### src/rtl/drive_sequencer.sv
// drive_sequencer: command source arbitration, watchdog, duty ramp / deadtime
// sequencing and shared-counter PWM for a two-motor differential drive.
module drive_sequencer #(
  parameter int unsigned RAMP_DIV  = 16,
  parameter int unsigned RAMP_STEP = 5,
  parameter int unsigned DEADTIME  = 64,
  parameter int unsigned WDOG      = 5_000_000,
  parameter int unsigned TURN_DUTY = 128
) (
  input  logic       clk_50,
  input  logic       reset,
  input  logic [1:0] mode,
  input  logic       ir_valid,
  input  logic [2:0] ir_cmd,
  input  logic       cam_valid,
  input  logic [2:0] cam_cmd,
  output logic       pwm_l,
  output logic       pwm_r,
  output logic       dir_l,
  output logic       dir_r,
  output logic [7:0] duty,
  output logic [1:0] seq_state,
  output logic [2:0] active_cmd,
  output logic       wdog_trip
);

  localparam logic [1:0] ST_STOPPED = 2'b00;
  localparam logic [1:0] ST_RAMP    = 2'b01;
  localparam logic [1:0] ST_HOLD    = 2'b10;
  localparam logic [1:0] ST_DEAD    = 2'b11;

  localparam logic [1:0] MODE_IDLE = 2'b00;
  localparam logic [1:0] MODE_CAM  = 2'b01;
  localparam logic [1:0] MODE_IR   = 2'b10;

  localparam logic [2:0] CMD_STOP   = 3'd0;
  localparam logic [2:0] CMD_LEFT   = 3'd1;
  localparam logic [2:0] CMD_RIGHT  = 3'd2;
  localparam logic [2:0] CMD_SLOW   = 3'd3;
  localparam logic [2:0] CMD_MEDIUM = 3'd4;
  localparam logic [2:0] CMD_FAST   = 3'd5;

  localparam int unsigned RAMP_W = (RAMP_DIV > 1) ? $clog2(RAMP_DIV) : 1;
  localparam int unsigned DEAD_W = (DEADTIME > 1) ? $clog2(DEADTIME) : 1;
  localparam int unsigned WDOG_W = (WDOG > 1) ? $clog2(WDOG) : 1;

  localparam logic [RAMP_W-1:0] RAMP_LAST = RAMP_W'(RAMP_DIV - 1);
  localparam logic [DEAD_W-1:0] DEAD_LAST = DEAD_W'(DEADTIME - 1);
  localparam logic [WDOG_W-1:0] WDOG_LAST = WDOG_W'(WDOG - 1);
  localparam logic [7:0]        STEP8     = 8'(RAMP_STEP);
  localparam logic [8:0]        STEP9     = 9'(RAMP_STEP);
  localparam logic [7:0]        TURN8     = 8'(TURN_DUTY);

  // registered state
  logic [1:0]        mode_q;
  logic [RAMP_W-1:0] ramp_cnt;
  logic [DEAD_W-1:0] dead_cnt;
  logic [WDOG_W-1:0] wdog_cnt;
  logic [7:0]        pwm_cnt;

  // next-state values
  logic [1:0]        mode_eff;
  logic              mode_chg;
  logic              sel_valid;
  logic [2:0]        sel_cmd;
  logic              accept;
  logic              wdog_exp;
  logic [2:0]        active_nxt;
  logic              trip_nxt;
  logic [WDOG_W-1:0] wdog_nxt;

  logic [7:0]        target;
  logic              req_l;
  logic              req_r;
  logic              dir_diff;
  logic [7:0]        ramp_tgt;
  logic [7:0]        gap;
  logic [7:0]        stepped;
  logic              tick;
  logic [1:0]        state_nxt;
  logic [7:0]        duty_nxt;
  logic              dir_l_nxt;
  logic              dir_r_nxt;
  logic [DEAD_W-1:0] dead_nxt;
  logic [RAMP_W-1:0] ramp_nxt;
  logic [7:0]        pwm_cnt_nxt;
  logic              pwm_nxt;

  // Source selection, command latch and watchdog next-state
  always_comb begin
    mode_eff   = (mode == 2'b11) ? MODE_IDLE : mode;
    mode_chg   = (mode_eff != mode_q);
    sel_valid  = 1'b0;
    sel_cmd    = CMD_STOP;
    accept     = 1'b0;
    wdog_exp   = 1'b0;
    active_nxt = active_cmd;
    trip_nxt   = wdog_trip;
    wdog_nxt   = wdog_cnt;

    case (mode_eff)
      MODE_CAM: begin
        sel_valid = cam_valid;
        sel_cmd   = cam_cmd;
      end
      MODE_IR: begin
        sel_valid = ir_valid;
        sel_cmd   = ir_cmd;
      end
      default: begin
        sel_valid = 1'b0;
        sel_cmd   = CMD_STOP;
      end
    endcase

    // a strobe landing in the mode-change cycle belongs to the old context
    accept   = sel_valid && !mode_chg;
    wdog_exp = (active_cmd != CMD_STOP) && (wdog_cnt == WDOG_LAST);

    if (mode_chg || (mode_eff == MODE_IDLE)) begin
      active_nxt = CMD_STOP;
    end else if (accept) begin
      active_nxt = (sel_cmd > CMD_FAST) ? CMD_STOP : sel_cmd;
    end else if (wdog_exp) begin
      active_nxt = CMD_STOP;
    end

    if (mode_chg || accept) begin
      trip_nxt = 1'b0;
    end else if (wdog_exp) begin
      trip_nxt = 1'b1;
    end

    // counts only while a moving command is latched
    if (accept || wdog_exp || (active_cmd == CMD_STOP)) begin
      wdog_nxt = '0;
    end else begin
      wdog_nxt = wdog_cnt + WDOG_W'(1);
    end
  end

  // Sequencer next-state: target/dir decode, ramp step, FSM, PWM compare
  always_comb begin
    target      = 8'd0;
    req_l       = dir_l;
    req_r       = dir_r;
    dir_diff    = 1'b0;
    ramp_tgt    = 8'd0;
    gap         = 8'd0;
    stepped     = duty;
    tick        = (ramp_cnt == RAMP_LAST);
    state_nxt   = seq_state;
    duty_nxt    = duty;
    dir_l_nxt   = dir_l;
    dir_r_nxt   = dir_r;
    dead_nxt    = dead_cnt;
    ramp_nxt    = tick ? '0 : ramp_cnt + RAMP_W'(1);
    pwm_cnt_nxt = pwm_cnt + 8'd1;
    pwm_nxt     = 1'b0;

    case (active_cmd)
      CMD_LEFT:   begin target = TURN8;  req_l = 1'b0; req_r = 1'b1; end
      CMD_RIGHT:  begin target = TURN8;  req_l = 1'b1; req_r = 1'b0; end
      CMD_SLOW:   begin target = 8'd85;  req_l = 1'b1; req_r = 1'b1; end
      CMD_MEDIUM: begin target = 8'd170; req_l = 1'b1; req_r = 1'b1; end
      CMD_FAST:   begin target = 8'd255; req_l = 1'b1; req_r = 1'b1; end
      default:    begin target = 8'd0;   req_l = dir_l; req_r = dir_r; end
    endcase

    dir_diff = (target != 8'd0) && ((req_l != dir_l) || (req_r != dir_r));
    // a pending reversal first brings the motors down to zero
    ramp_tgt = dir_diff ? 8'd0 : target;

    if (duty < ramp_tgt) begin
      gap     = ramp_tgt - duty;
      stepped = ({1'b0, gap} <= STEP9) ? ramp_tgt : duty + STEP8;
    end else begin
      gap     = duty - ramp_tgt;
      stepped = ({1'b0, gap} <= STEP9) ? ramp_tgt : duty - STEP8;
    end

    case (seq_state)
      ST_STOPPED: begin
        duty_nxt = 8'd0;
        if (target != 8'd0) begin
          if (dir_diff) begin
            state_nxt = ST_DEAD;
            dead_nxt  = '0;
          end else begin
            state_nxt = ST_RAMP;
          end
        end
      end
      ST_RAMP: begin
        if (tick) begin
          duty_nxt = stepped;
        end
        if (dir_diff && (duty == 8'd0)) begin
          state_nxt = ST_DEAD;
          dead_nxt  = '0;
        end else if (!dir_diff && (duty == target)) begin
          state_nxt = ST_HOLD;
        end
      end
      ST_HOLD: begin
        if ((target != duty) || dir_diff) begin
          state_nxt = ST_RAMP;
        end else if (target == 8'd0) begin
          state_nxt = ST_STOPPED;
        end
      end
      default: begin
        duty_nxt = 8'd0;
        if (dead_cnt == DEAD_LAST) begin
          dir_l_nxt = req_l;
          dir_r_nxt = req_r;
          state_nxt = (target != 8'd0) ? ST_RAMP : ST_STOPPED;
        end else begin
          dead_nxt = dead_cnt + DEAD_W'(1);
        end
      end
    endcase

    // dropping to IDLE cuts drive immediately, bypassing the ramp
    if (mode_chg && (mode_eff == MODE_IDLE)) begin
      state_nxt = ST_STOPPED;
      duty_nxt  = 8'd0;
    end

    pwm_nxt = (pwm_cnt_nxt < duty_nxt) && (state_nxt != ST_DEAD);
  end

  // State and output registers with synchronous reset
  always_ff @(posedge clk_50) begin
    if (reset) begin
      mode_q     <= mode_eff;
      active_cmd <= CMD_STOP;
      wdog_trip  <= 1'b0;
      wdog_cnt   <= '0;
      ramp_cnt   <= '0;
      dead_cnt   <= '0;
      pwm_cnt    <= 8'd0;
      seq_state  <= ST_STOPPED;
      duty       <= 8'd0;
      dir_l      <= 1'b1;
      dir_r      <= 1'b1;
      pwm_l      <= 1'b0;
      pwm_r      <= 1'b0;
    end else begin
      mode_q     <= mode_eff;
      active_cmd <= active_nxt;
      wdog_trip  <= trip_nxt;
      wdog_cnt   <= wdog_nxt;
      ramp_cnt   <= ramp_nxt;
      dead_cnt   <= dead_nxt;
      pwm_cnt    <= pwm_cnt_nxt;
      seq_state  <= state_nxt;
      duty       <= duty_nxt;
      dir_l      <= dir_l_nxt;
      dir_r      <= dir_r_nxt;
      pwm_l      <= pwm_nxt;
      pwm_r      <= pwm_nxt;
    end
  end

endmodule

### config.mk
export PLATFORM = ihp-sg13g2
export DESIGN_NAME = drive_sequencer
export DESIGN_NICKNAME = d
export VERILOG_FILES = /design/src/rtl/drive_sequencer.sv
export SDC_FILE = /design/constraint.sdc
export NUM_CORES = 1
export LEC_CHECK = 0
export ABC_AREA = 1
export BUFFER_PORTS_ARGS = -buffer_cell sg13g2_buf_2
export CAP_MARGIN = 20
export CORE_AREA = 20 20 138 141
export CTS_CLUSTER_DIAMETER = 60
export CTS_CLUSTER_SIZE = 8
export DETAILED_ROUTE_END_ITERATION = 6
export DIE_AREA = 0 0 158 161
export HOLD_SLACK_MARGIN = 0.1
export PLACE_DENSITY = 0.76
export SYNTH_ARGS = -nofsm -noshare
export SYNTH_HDL_FRONTEND = slang
export SYNTH_SLANG_ARGS = --single-unit
### constraint.sdc
create_clock -name clk_50 -period 3.3 [get_ports clk_50]
set_input_delay 0.33 -clock clk_50 [delete_from_list [all_inputs] [get_ports clk_50]]
set_output_delay 0.33 -clock clk_50 [all_outputs]
set_load 0.02 [all_outputs]
; ---- After elaboration in Yosys (flattened, before gate mapping)
; Index checks and enable logic that the tools add are counted.
[classes]
add_sub_neg = 8
mul = 0
div_mod_pow = 0
n_lt_le_gt_ge = 5
n_eq_ne = 23
shifts = 0
mux = 31
bitwise = 2
reduce_logical = 33
[op_table]
columns = cell, n
row1 = 8-bit 2-to-1 mux, 6
row2 = 8-bit case mux with 4 select lines, 1
row3 = 6-bit 2-to-1 mux, 4
row4 = "23-bit by 1-bit adder with 23-bit output, second input constant", 1
row5 = "23-bit == test, second input constant", 1
row6 = 2-bit 2-to-1 mux, 9
row7 = 6-bit case mux with 3 select lines, 1
row8 = "8-bit by 3-bit <= comparator with 1-bit output, second input constant", 2
row9 = 8-bit logical NOT, 2
row10 = 8-bit < comparator, 2
row11 = 8-bit case mux with 2 select lines, 1
row12 = 8-bit subtractor, 2
row13 = 2-bit OR reduction, 5
row14 = 3-bit 2-to-1 mux, 3
row15 = "8-bit by 1-bit adder with 8-bit output, second input constant", 1
row16 = "8-bit by 3-bit adder with 8-bit output, second input constant", 1
row17 = 8-bit == test, 1
row18 = "2-bit inequality test, second input constant", 4
row19 = 8-bit inequality test, 1
row20 = 8-bit nonzero test, 1
row21 = 4-bit OR reduction, 2
row22 = "8-bit by 3-bit subtractor with 8-bit output, second input constant", 1
row23 = 1-bit logical AND, 7
row24 = "6-bit by 1-bit adder with 6-bit output, second input constant", 1
row25 = 26 further kinds, 42
[totals]
reg_bits = 60
latchBits = 0
ramBits = 0
mem_bits_ro = 0
in_bits = 12
out_inout_bits = 18
wordCells = 114
mem_count = 0

; ---- Longest topological paths before layout
; Gate-level depths: netlist (run 1).
[depth]
ltp_word = 16
mapped_depth = 36
mapped_depth_nobuf = 34

; ---- Least setup slack after synthesis (run 1)
; Ideal clock, no wire load.
[synth_timing]
path_type = register to register
from = reg active_cmd[1]
to = reg pwm_r
setup_time_ns = 0.121
arrival_time_ns = 2.243
required_ns = 3.179
path_slack_ns = 0.936
stages_incl_launch_ff = 32
path_buffers = 1
period_less_slack_ns = 2.364
path_cell_list = dfrbpq_1 -> buf_8 -> xnor2_1 -> nand2_2 -> nand2_2 -> nand2_2 -> nor2b_2 -> nand2_2 -> nand2_2 -> nor2_2 -> nand2_2 -> nand2_2 -> xnor2_1 -> nor2_2 -> nand2_2 -> nor2_2 -> nand3_1 -> nand2_2 -> inv_2 -> o21ai_1 -> nand3b_1 -> o21ai_1 -> nand2_2 -> nand2_2 -> nand2_2 -> nor2b_2 -> nor2_2 -> nand2_2 -> nand2_2 -> nand2_2 -> nand2_2 -> a21oi_2
[synth_between]
elab_chain_cells = 16
elab_cells_between_ends = 48
classes_between = add/sub (2) / order compare (4) / eq/ne (10) / mux (20) / reduce/logical (12)
[synth_rtl]
columns = element, line
row1 = from (decl), 23  ; output logic [2:0] active_cmd,
row2 = from (signal assigned), 251  ; active_cmd <= active_nxt;
row3 = "3-bit == test, or another cell as far along", 161  ; case (active_cmd)
row4 = 4-bit OR reduction (no source line), -
row5 = 1-bit case mux with 2 select lines, 161
row6 = 1-bit inequality test, 170  ; dir_diff = (target != 8'd0) && ((req_l != dir_l) || (req_r != dir_r));
row7 = 1-bit logical OR, 170
row8 = 1-bit logical AND, 170
row9 = 8-bit 2-to-1 mux, 172  ; ramp_tgt = dir_diff ? 8'd0 : target;
row10 = 8-bit subtractor (on tied branches), "178, 175"
row11 = 8-bit by 3-bit <= comparator with 1-bit output (on tied branches), "179, 176"
row12 = 8-bit 2-to-1 mux (on tied branches), "179, 176"
row13 = 8-bit 2-to-1 mux, 174  ; if (duty < ramp_tgt) begin
row14 = 8-bit 2-to-1 mux, 195  ; if (tick) begin
row15 = 8-bit case mux with 2 select lines, 182  ; case (seq_state)
row16 = 8-bit 2-to-1 mux, 225  ; if (mode_chg && (mode_eff == MODE_IDLE)) begin
row17 = 8-bit < comparator, 230  ; pwm_nxt = (pwm_cnt_nxt < duty_nxt) && (state_nxt != ST_DEAD);
row18 = 1-bit logical AND (*), 230
row19 = to (signal assigned), 262  ; pwm_r <= pwm_nxt;
row20 = to (decl), 18  ; output logic pwm_r,
; Mark *: on every way between the ends. The rest lies on a longest branch, timed or not.
; A chain may end at the register's enable or synchronous reset.

; ---- Worst setup path after layout (run 1)
; Same ends and word-level chain as after synthesis.

==> impl_metrics.yaml, run 1 <==
status:
  status: "complete, but fails checks"
  violations: "max-fanout violations"
sta:
  max_freq_ghz: 0.358
  rsz0062_at_grt: "no"
  drv_fanout: 1
  fin_setup_tns_ps: 0
  fin_skew_ps: 14.5
  relSlewSlack_pct: 88.1
  setup_viol: 0
  fin_crit_sh_pct: 84.7
  slew_violations: 0
  finalCriticalPeriod_ps: 2800
  hold_viol_final: 0
  tightest_slew_ps: 299
route:
  drt_first_pass_iters: 4
  wl_per_cell_um: 19.5
  drc: 0
  dr_wl_metal4_um: 679
  drtAntennaViolNets: 0
  routed_via_density: 5.64
  wl_mm: 14.1
  metal2Wirelength_mm: 8.04
  drtIter0Drc: 241
  wl_metal3_mm: 5.36
  num_vias: 4069
placement:
  hpwl_mm: 11.4
  portBuffers: 29
  gp_congestion: 0.465
  dp.cells: 701
floorplan:
  taps: 0
  dieWidth_um: 158
  dieArea_um2: 25400
  num_rows: 31
  dieHeight_um: 161
  io_pins: 30
  initial_core_util_pct: 56.0
  core_um2: 13800
setup_path:
  cp.arrival_ps: 3000
  worst-path-max-fanout: 8
  slowest_delay_ps: 250
  crit_type: "flop to flop"
  crit_top_cell: "nand2_2"
  cp-end-kind: "flop"
  cp.required_ps: 3510
  crit_path_top_delay_cell: "dfrbpq_1"
  startpoint_type: "flop"
global_routing:
  grt_overflow_total: 0
  grt_pass1_wl_mm: 23.3
  grt_max_degree: 17
  grt_pass1_vias: 3929
  antenna_found_initial: 0
  grt_usage_pct: 7.86
cts:
  cts_resized: 0
  cts_tree: "built"
  insertion_delay_ps: 330
  numCtsBuffers: 17
  htree_levels: 4
  cts_hold_buf: 0
  root_buffer: "buf_4"
  post-cts-setup-buffer-count: 0
  cts_sinks: 60
  cts_buffer_depth: 2
  clkTransAtPathRegs_ps: 30
synth:
  yosysWarnings: 1
  netlist_top_cells_area: "dfrbpq_1, nand2_1, nor2_1, nand2_2, nand3_1"
  ys_ff_latch: 60
  yosysUniqueCellTypes: 32
  synth_cells: 619
  syn_area_um2: 7720
  ys.flop_type: "dfrbpq_1"
  synth_common_cells: "nand2_1, nor2_1, inv_1"
  synth_top_area_share_pct: 38.1
  seq_area_frac_synth_pct: 38.1
  synth.most_common_cell: "nand2_1"
  synth.avg_cell_area_um2: 12.5
  synth_area_leader_cell: "dfrbpq_1"
cells_and_area:
  instances_no_fill: 722
  fillers: 778
  final_util_pct: 63.4
  antenna_cells: 0
  syn2layout_area_growth_pct: 13.3
  drive_above_1_share_pct: 16.2
  nets: 732
pwr:
  powerDensity_nw_per_um2: 187
  ir_drop_v: 0.00339
  p_leak_nw: 349
run:
  maxCapViolCount: 0
worst_hold_path:
  hold_class: "input pin to flop"
through the flow:
step / hold WS, ps / area (um2) / power [W] / worst slack [ps]
after CTS: 186 / 8740 / 0.00165 / 551
after global placement: 255 / 8330 / 0.00107 / 637
final: 192 / 8740 / 0.00164 / 505
after floorplan: 244 / 8150 / 0.00105 / 936
after global routing: 165 / 8740 / 0.00170 / 200
after detailed placement: 265 / 8330 / 0.00107 / 573
critical path: cells and delay by family (launching register included):
kind / cells / cell delay (ps)
and+or+nand+nor: 28 / 2000
AOI/OAI and AO/OA: 1 / 50
DFF: 1 / 250
xor gates and xnor gates: 1 / 230
buffers and inverters: 1 / 140
sequential cells by signal, summed over array words and instances, names as in the netlist, 2 cells and up:
register / cells
active_cmd: 3
dead_cnt: 6
mode_q: 2
pwm_cnt: 8
duty: 8
seq_state: 2
wdog_cnt: 23
ramp_cnt: 4
logic make-up after synthesis:
| kind of cell | Yosys count | synth area share, % |
|---|---|---|
| AND/OR/NAND/NOR | 370 | 41.1 |
| buffers and inverters | 98 | 7.99 |
| AO/OA/AOI/OAI | 67 | 8.43 |
| flip-flops | 60 | 38.1 |
| XOR/XNOR | 23 | 4.32 |
| other | 1 | 0.0940 |
cell type report:
cell class                      count  area, um2  area share, %
Inverter                           79        441           5.04
Clock inverter                      4       21.8          0.249
Sequential cell                    60       2940           33.6
Tie cell                           60        435           4.98
Multi-Input combinational cell    460       4160           47.5
Timing Repair Buffer               42        357           4.09
Clock buffer                       17        392           4.48
per-layer routing:
metal / GRT usage [%] / share of wire [%] / vias up
Metal1: - / - / 2161
Metal2: 21.3 / 57 / 1793
Metal3: 11.1 / 38 / 115
Metal4: 0.0884 / 4.8 / 0
Metal5: 0 / 0 / -
power by group:
group	internal [W]	switching, W
clock	0.000368	0.000208
combinational	0.0000217	0.0000462
sequential	0.000991	0.00000444
path summary, 6_finish.rpt:
| check | from | endpoint | slack (ps) | cells after the start |
|---|---|---|---|---|
| worst max-delay path | active_cmd[1] | pwm_r | 500 | 31 |
| worst min-delay path | reset | ramp_cnt[1] | 190 | 2 |
| worst max register to register | active_cmd[1] | pwm_r | 500 | 31 |
| worst min register to register | wdog_cnt[0] | wdog_cnt[0] | 270 | 1 |
cell usage in the layout, fill, tap and decap left out, types with 9 or more instances in the layout:
cell type	n
buf_8	16
dfrbpq_1	60
nand3_1	44
xnor2_1	20
nand2b_1	9
inv_1	77
nand2_2	50
tiehi	60
nor2_1	84
nor2_2	9
nand2_1	109
o21ai_1	22
nor2b_1	10
nor3_1	30
buf_2	29
buf_1	13
a21oi_1	32
No activity file was read; power rests on OpenSTA's default activity.
==> run 2: changes to the inputs <==
==> config.mk (replaced) <==
export PLATFORM = ihp-sg13g2
export DESIGN_NAME = drive_sequencer
export DESIGN_NICKNAME = d
export VERILOG_FILES = /design/src/rtl/drive_sequencer.sv
export SDC_FILE = /design/constraint.sdc
export NUM_CORES = 1
export LEC_CHECK = 0
export ABC_AREA = 0
export BUFFER_PORTS_ARGS = -buffer_cell sg13g2_buf_2
export CAP_MARGIN = 20
export CORE_AREA = 20 20 146 149
export CTS_CLUSTER_DIAMETER = 60
export CTS_CLUSTER_SIZE = 8
export DETAILED_ROUTE_END_ITERATION = 6
export DIE_AREA = 0 0 166 169
export HOLD_SLACK_MARGIN = 0.1
export PLACE_DENSITY = 0.79
export SYNTH_ARGS = -nofsm -noshare
export SYNTH_HDL_FRONTEND = slang
export SYNTH_SLANG_ARGS = --single-unit
==> constraint.sdc (replaced) <==
create_clock -name clk_50 -period 2.4 [get_ports clk_50]
set_input_delay 0.24 -clock clk_50 [delete_from_list [all_inputs] [get_ports clk_50]]
set_output_delay 0.24 -clock clk_50 [all_outputs]
set_load 0.02 [all_outputs]
==> run 2 against run 1 <==
Compared with the run above:
- the run ends with max-fanout violations, negative setup slack unresolved
- sequential power is 39% higher
- clock-buffer cell count is 11 higher
- wire length is 63% higher
- synthesized area is 15% higher
- largest power group unchanged
- flip-flop and latch count stayed put
- setup slack worse by 860 ps
- register-to-register slack worse by 860 ps
==> impl_metrics.yaml, run 2 <==
sta:
  hold_viol_final: 0
  fin_skew_ps: 4.62
  rsz0062_at_grt: "yes"
  relSlewSlack_pct: 85.9
  max_freq_ghz: 0.363
  tightest_slew_ps: 353
  fin_crit_sh_pct: 115
  setup_ws_ps: -354
  setup_viol: 2
  slew_violations: 0
  finalCriticalPeriod_ps: 2750
  drv_fanout: 1
global_routing:
  use_metal3_pct: 14.4
  antenna_found_initial: 0
  busiest_layer: "Metal2"
  metal4_usage_pct: 1.06
  grt_max_degree: 17
  grt_overflow_total: 0
  grt_pass1_wl_mm: 35.0
  gr-usage-metal2_pct: 29.0
  grt_pass1_vias: 5508
  grt_usage_pct: 10.6
cells_and_area:
  instances_no_fill: 960
  largest_reg_flops: 23
  antenna_cells: 0
  layout_commonest_cell: "buf_1"
  syn2layout_area_growth_pct: 29.2
  nets: 959
  largest-register: "wdog_cnt"
  top_regs: "wdog_cnt x23, duty x8, pwm_cnt x8"
  final_area_um2: 11500
  drive_above_1_share_pct: 13.9
  fillers: 709
  final_cell_mix: "buf_1, nor2_1, buf_2"
route:
  drtAntennaViolNets: 0
  drtIter0Drc: 579
  routed_via_density: 6.38
  wl_per_cell_um: 23.9
  num_vias: 6121
  wl_mm: 22.9
  drt_first_pass_iters: 4
  drc: 0
setup_path:
  slowest_delay_ps: 210
  path_cells: "buf_2, xnor2_1, o21ai_1, a21o_1, a21oi_1, or3_1, nand4_1, buf_2, buf_1, a21oi_2, mux2_1, a221oi_1, buf_2, buf_1, buf_1, a221oi_1, and4_1, a21oi_1, nor4_2, nand2b_1"
  crit_type: "flop to flop"
  cp.arrival_ps: 2970
  startpoint_type: "flop"
  worst-path-max-fanout: 5
  crit_path_top_delay_cell: "dfrbpq_2"
  cp-end-kind: "flop"
  cp.required_ps: 2610
cts:
  root_buffer: "buf_4"
  cts_sinks: 60
  clkTransAtPathRegs_ps: 30
  htree_levels: 4
  numCtsBuffers: 17
  cts_tree: "built"
  insertion_delay_ps: 330
  cts_buffer_depth: 2
placement:
  hpwl_mm: 17.2
  gp_congestion: 0.580
  dp.cells: 885
  dp_slack_ps: -320
  place_area_um2: 10400
  portBuffers: 29
synth:
  netlist_top_cells_area: "dfrbpq_1, nor2_1, o21ai_1, a21oi_1, nand2_1"
  yosysWarnings: 1
  yosysUniqueCellTypes: 34
  synth_area_leader_cell: "dfrbpq_1"
  ys_ff_latch: 60
  synth.avg_cell_area_um2: 13.0
  synth_cells: 685
  synth.most_common_cell: "nor2_1"
  syn_area_um2: 8890
  synth_common_cells: "nor2_1, dfrbpq_1, nand2_1"
  synth_top_area_share_pct: 33.1
  seq_area_frac_synth_pct: 33.1
  ys.flop_type: "dfrbpq_1"
run:
  maxCapViolCount: 0
floorplan:
  io_pins: 30
  taps: 0
  num_rows: 33
  initial_core_util_pct: 56.6
  dieArea_um2: 28100
  dieHeight_um: 169
  dieWidth_um: 166
  core_um2: 15700
status:
  status: "complete, but fails checks"
  violations: "max-fanout violations, negative setup slack"
pwr:
  power_w: 0.00235
  switchingPower_w: 0.000389
  p_leak_nw: 336
  combPwrFrac_pct: 4.7
  clkPwrFrac_pct: 36.8
  powerDensity_nw_per_um2: 205
  sw_frac_of_total_pct: 16.5
  internal_power_w: 0.00196
  seqPwrFrac_pct: 58.5
  ir_drop_v: 0.00345
worst_hold_path:
  hold_class: "input pin to flop"
-- run 2: final cells by class --
cell class	count	area, um2	share of cell area [%]
Timing Repair Buffer	244	2010	17.5
Clock inverter	4	21.8	0.190
Multi-Input combinational cell	537	5440	47.4
Clock buffer	28	472	4.11
Sequential cell	60	2950	25.7
Tie cell	60	435	3.79
Inverter	27	149	1.30
-- run 2: power groups by stage --
stage	Sequential (W)	Combinational (W)	Clock (W)
final	0.00138	0.000111	0.000866
after global routing	0.00138	0.000121	0.000933
after CTS	0.00138	0.000105	0.000880
after detailed placement	0.00139	0.000102	0
after global placement	0.00139	0.0000972	0
after floorplan	0.00139	0.0000699	0
-- run 2: cells by family after synthesis --
group           synth area share [%]
simple gates                    31.3
mux                             1.23
compound gates                  19.7
other cells                   0.0817
xor+xnor                        7.03
flops                           33.1
buf+inv                         7.60
-- run 2: per-stage QoR --
step                      hold slack (ps)  TNS (ps)  util (%)
after floorplan                       270     -25.6         -
after global placement                281      -185      66.5
after detailed placement              297      -320      66.5
after CTS                             131      -183      71.0
after global routing                  133      -827      73.2
final                                 146      -426      73.2
-- run 2: critical path, delay by kind of cell, from the launching register on --
kind,cells,cell delay (ps)
and+or+nand+nor,5,680
xor gates and xnor gates,1,210
buffers and inverters,6,580
muxes,1,130
DFF,1,210
AOI/OAI and AO/OA,7,820
-- run 2: metal layers --
metal | vias to the layer above | wire length (um)
Metal5 | - | 62
Metal4 | 22 | 3050
Metal3 | 509 | 8650
Metal2 | 2685 | 11100
Metal1 | 2905 | -
-- run 2: final timing paths --
path	startpoint	endpoint	slack [ps]	cells past startpoint
worst max register to register	active_cmd[1]	pwm_r	-350	20
worst min register to register	dead_cnt[4]	dead_cnt[4]	310	2
worst max-delay path	active_cmd[1]	pwm_r	-350	20
worst min-delay path	ir_valid	wdog_trip	150	4
-- run 2: what timing repair did --
| action | CTS | global route |
|---|---|---|
| setup endpoints to repair | 1 | 11 |
| setup buffers | 16 | 26 |
| hold buffers | 1 | 0 |
| hold endpoints to repair | 2 | 0 |
| pin swaps | 23 | 46 |
| gates resized for setup | 18 | 30 |
==> run 3: changes to the inputs <==
--- a/config.mk
+++ b/config.mk
@@ -13,6 +13,7 @@
 export CTS_CLUSTER_SIZE = 8
 export DETAILED_ROUTE_END_ITERATION = 6
 export DIE_AREA = 0 0 166 169
+export GPL_TIMING_DRIVEN = 0
 export HOLD_SLACK_MARGIN = 0.1
 export PLACE_DENSITY = 0.79
 export SYNTH_ARGS = -nofsm -noshare
==> run 3 against run 2 <==
Compared with the run above:
- the flow still finishes with violations (max-fanout violations, negative setup slack)
- total power is 0.50% higher
- largest cell class unchanged
- final area decreased by 1.1%
- register-to-register slack about the same
- first-iteration DRC count decreased by 12%
- critical endpoint unchanged
- flip-flop and latch count is the same
- wire length down 3.2%
- hold slack got worse by 6.3 ps
==> impl_metrics.yaml, run 3 (synthesis results as in run 2) <==
route:
  wl_per_cell_um: 24.1
  metal2Wirelength_mm: 10.6
  wl_mm: 22.2
  drt_first_pass_iters: 5
  wl_metal3_mm: 8.59
  dr_wl_metal4_mm: 2.82
  drtAntennaViolNets: 0
  num_vias: 5905
  drtIter0Drc: 512
  drc: 0
  routed_via_density: 6.42
cells_and_area:
  multi_input_area_um2: 5390
  syn2layout_area_growth_pct: 27.7
  top_regs: "wdog_cnt x23, duty x8, pwm_cnt x8"
  nets: 920
  drive_above_1_share_pct: 14.7
  fillers: 727
  largest-register: "wdog_cnt"
  layout_commonest_cell: "buf_1"
  seqCellArea_um2: 2960
  final_cell_mix: "buf_1, nor2_1, tiehi"
  largest_reg_flops: 23
  instances_no_fill: 920
  antenna_cells: 0
setup_path:
  path_cells: "buf_1, xnor2_1, nor3_1, nor3_1, o21ai_1, buf_2, a21oi_2, or2_1, buf_1, buf_4, nor3_1, a21o_1, a221oi_1, buf_2, buf_1, or2_1, a21o_1, nand4_1, a21oi_1, nor4_1, nand2b_1"
  reg2reg_from: "active_cmd[2]"
  r2r_cells: 21
  crit_path_top_delay_cell: "xnor2_1"
  regToRegSetupSlack_ps: -370
  cp.arrival_ps: 2980
  cp.required_ps: 2610
  r2r-end: "pwm_r"
  worst-path-max-fanout: 8
  cp-end-kind: "flop"
  startpoint_type: "flop"
  crit_type: "flop to flop"
  slowest_delay_ps: 260
cts:
  cts_tree: "built"
  cts_buffer_depth: 2
  htree_levels: 4
  insertion_delay_ps: 330
  cts_hold_buf: 0
  cts_sinks: 60
  clkTransAtPathRegs_ps: 30
  numCtsBuffers: 17
  root_buffer: "buf_4"
status:
  violations: "max-fanout violations, negative setup slack"
  status: "complete, but fails checks"
sta:
  tightest_slew_ps: 305
  hold_viol_final: 0
  slew_violations: 0
  drv_fanout: 1
  hold_slack_ps: 140
  setup_viol: 1
  finalCriticalPeriod_ps: 2770
  fin_crit_sh_pct: 115
  setup_ws_ps: -365
  rsz0062_at_grt: "yes"
  fin_skew_ps: 11.2
  max_freq_ghz: 0.362
  relSlewSlack_pct: 87.8
worst_hold_path:
  whs_path_depth: 2
  worstHoldEndpoint: "mode_q[0]"
  min_from: "mode[1]"
  hold_class: "input pin to flop"
run:
  maxCapViolCount: 0
floorplan:
  dieHeight_um: 169
  initial_core_util_pct: 56.6
  dieWidth_um: 166
  num_rows: 33
  dieArea_um2: 28100
  core_um2: 15700
  taps: 0
  io_pins: 30
global_routing:
  antenna_found_initial: 0
  grt_max_degree: 17
  grt_overflow_total: 0
  grt_pass1_vias: 5384
  grt_pass1_wl_mm: 33.9
  grt_usage_pct: 10.2
pwr:
  powerDensity_nw_per_um2: 208
  power_w: 0.00236
  p_leak_nw: 344
  ir_drop_v: 0.00535
placement:
  dp_slack_ps: -849
  dp.cells: 804
  gp_congestion: 0.575
  hpwl_mm: 15.6
  portBuffers: 29
-- run 3: final cells by class --
class	count	share of cell area (%)
clock buffer	27	4.09
timing repair buffer	157	12.6
tie	60	3.84
buffer	48	4.29
inverter	27	1.42
multi-input combinational	537	47.5
sequential	60	26.0
clock inverter	4	0.192
-- run 3: how the worst max path moves through the flow --
| stage | startpoint | endpoint | slack (ps) |
|---|---|---|---|
| after floorplan | active_cmd[2] | pwm_r | -30 |
| after global placement | active_cmd[2] | pwm_r | -440 |
| after detailed placement | dir_l | pwm_r | -850 |
| after CTS | active_cmd[1] | pwm_r | -190 |
| after global routing | active_cmd[1] | pwm_r | -520 |
| final | active_cmd[2] | pwm_r | -370 |
-- run 3: per-layer routing --
metal / track usage (%) / share of wire (%) / vias up
Metal5: 0 / 0.68 / -
Metal4: 1.68 / 13 / 22
Metal3: 14.3 / 39 / 443
Metal2: 26.9 / 48 / 2614
Metal1: - / - / 2826
-- run 3: where the power goes --
part	internal [W]	switching [W]
registers	0.00137	0.00000862
logic	0.0000549	0.0000749
clock network	0.000553	0.000307
total	0.00197	0.000391
-- run 3: what timing repair did --
action                                  in CTS  in global routing
endpoints found under the setup margin      12                 10
gates resized for setup                     87                  9
setup buffers                               60                 38
pin swaps                                   47                 24
-- run 3: per-stage QoR --
stage               instance area [um2]  utilization, %  TNS (ps)
global placement                   9610            61.3      -472
finish                            11300            72.3      -365
global route                      11300            72.3      -904
floorplan                          9350               -     -25.6
detailed placement                 9840            62.7     -3480
CTS                               11100            70.5      -190
-- run 3: critical path, delay by kind of cell, from the launching register on --
| kind | cells | cell delay, ps |
|---|---|---|
| and+or+nand+nor | 8 | 780 |
| AOI/OAI and AO/OA | 6 | 730 |
| buffers and inverters | 6 | 670 |
| xor gates and xnor gates | 1 | 260 |
| DFF | 1 | 230 |
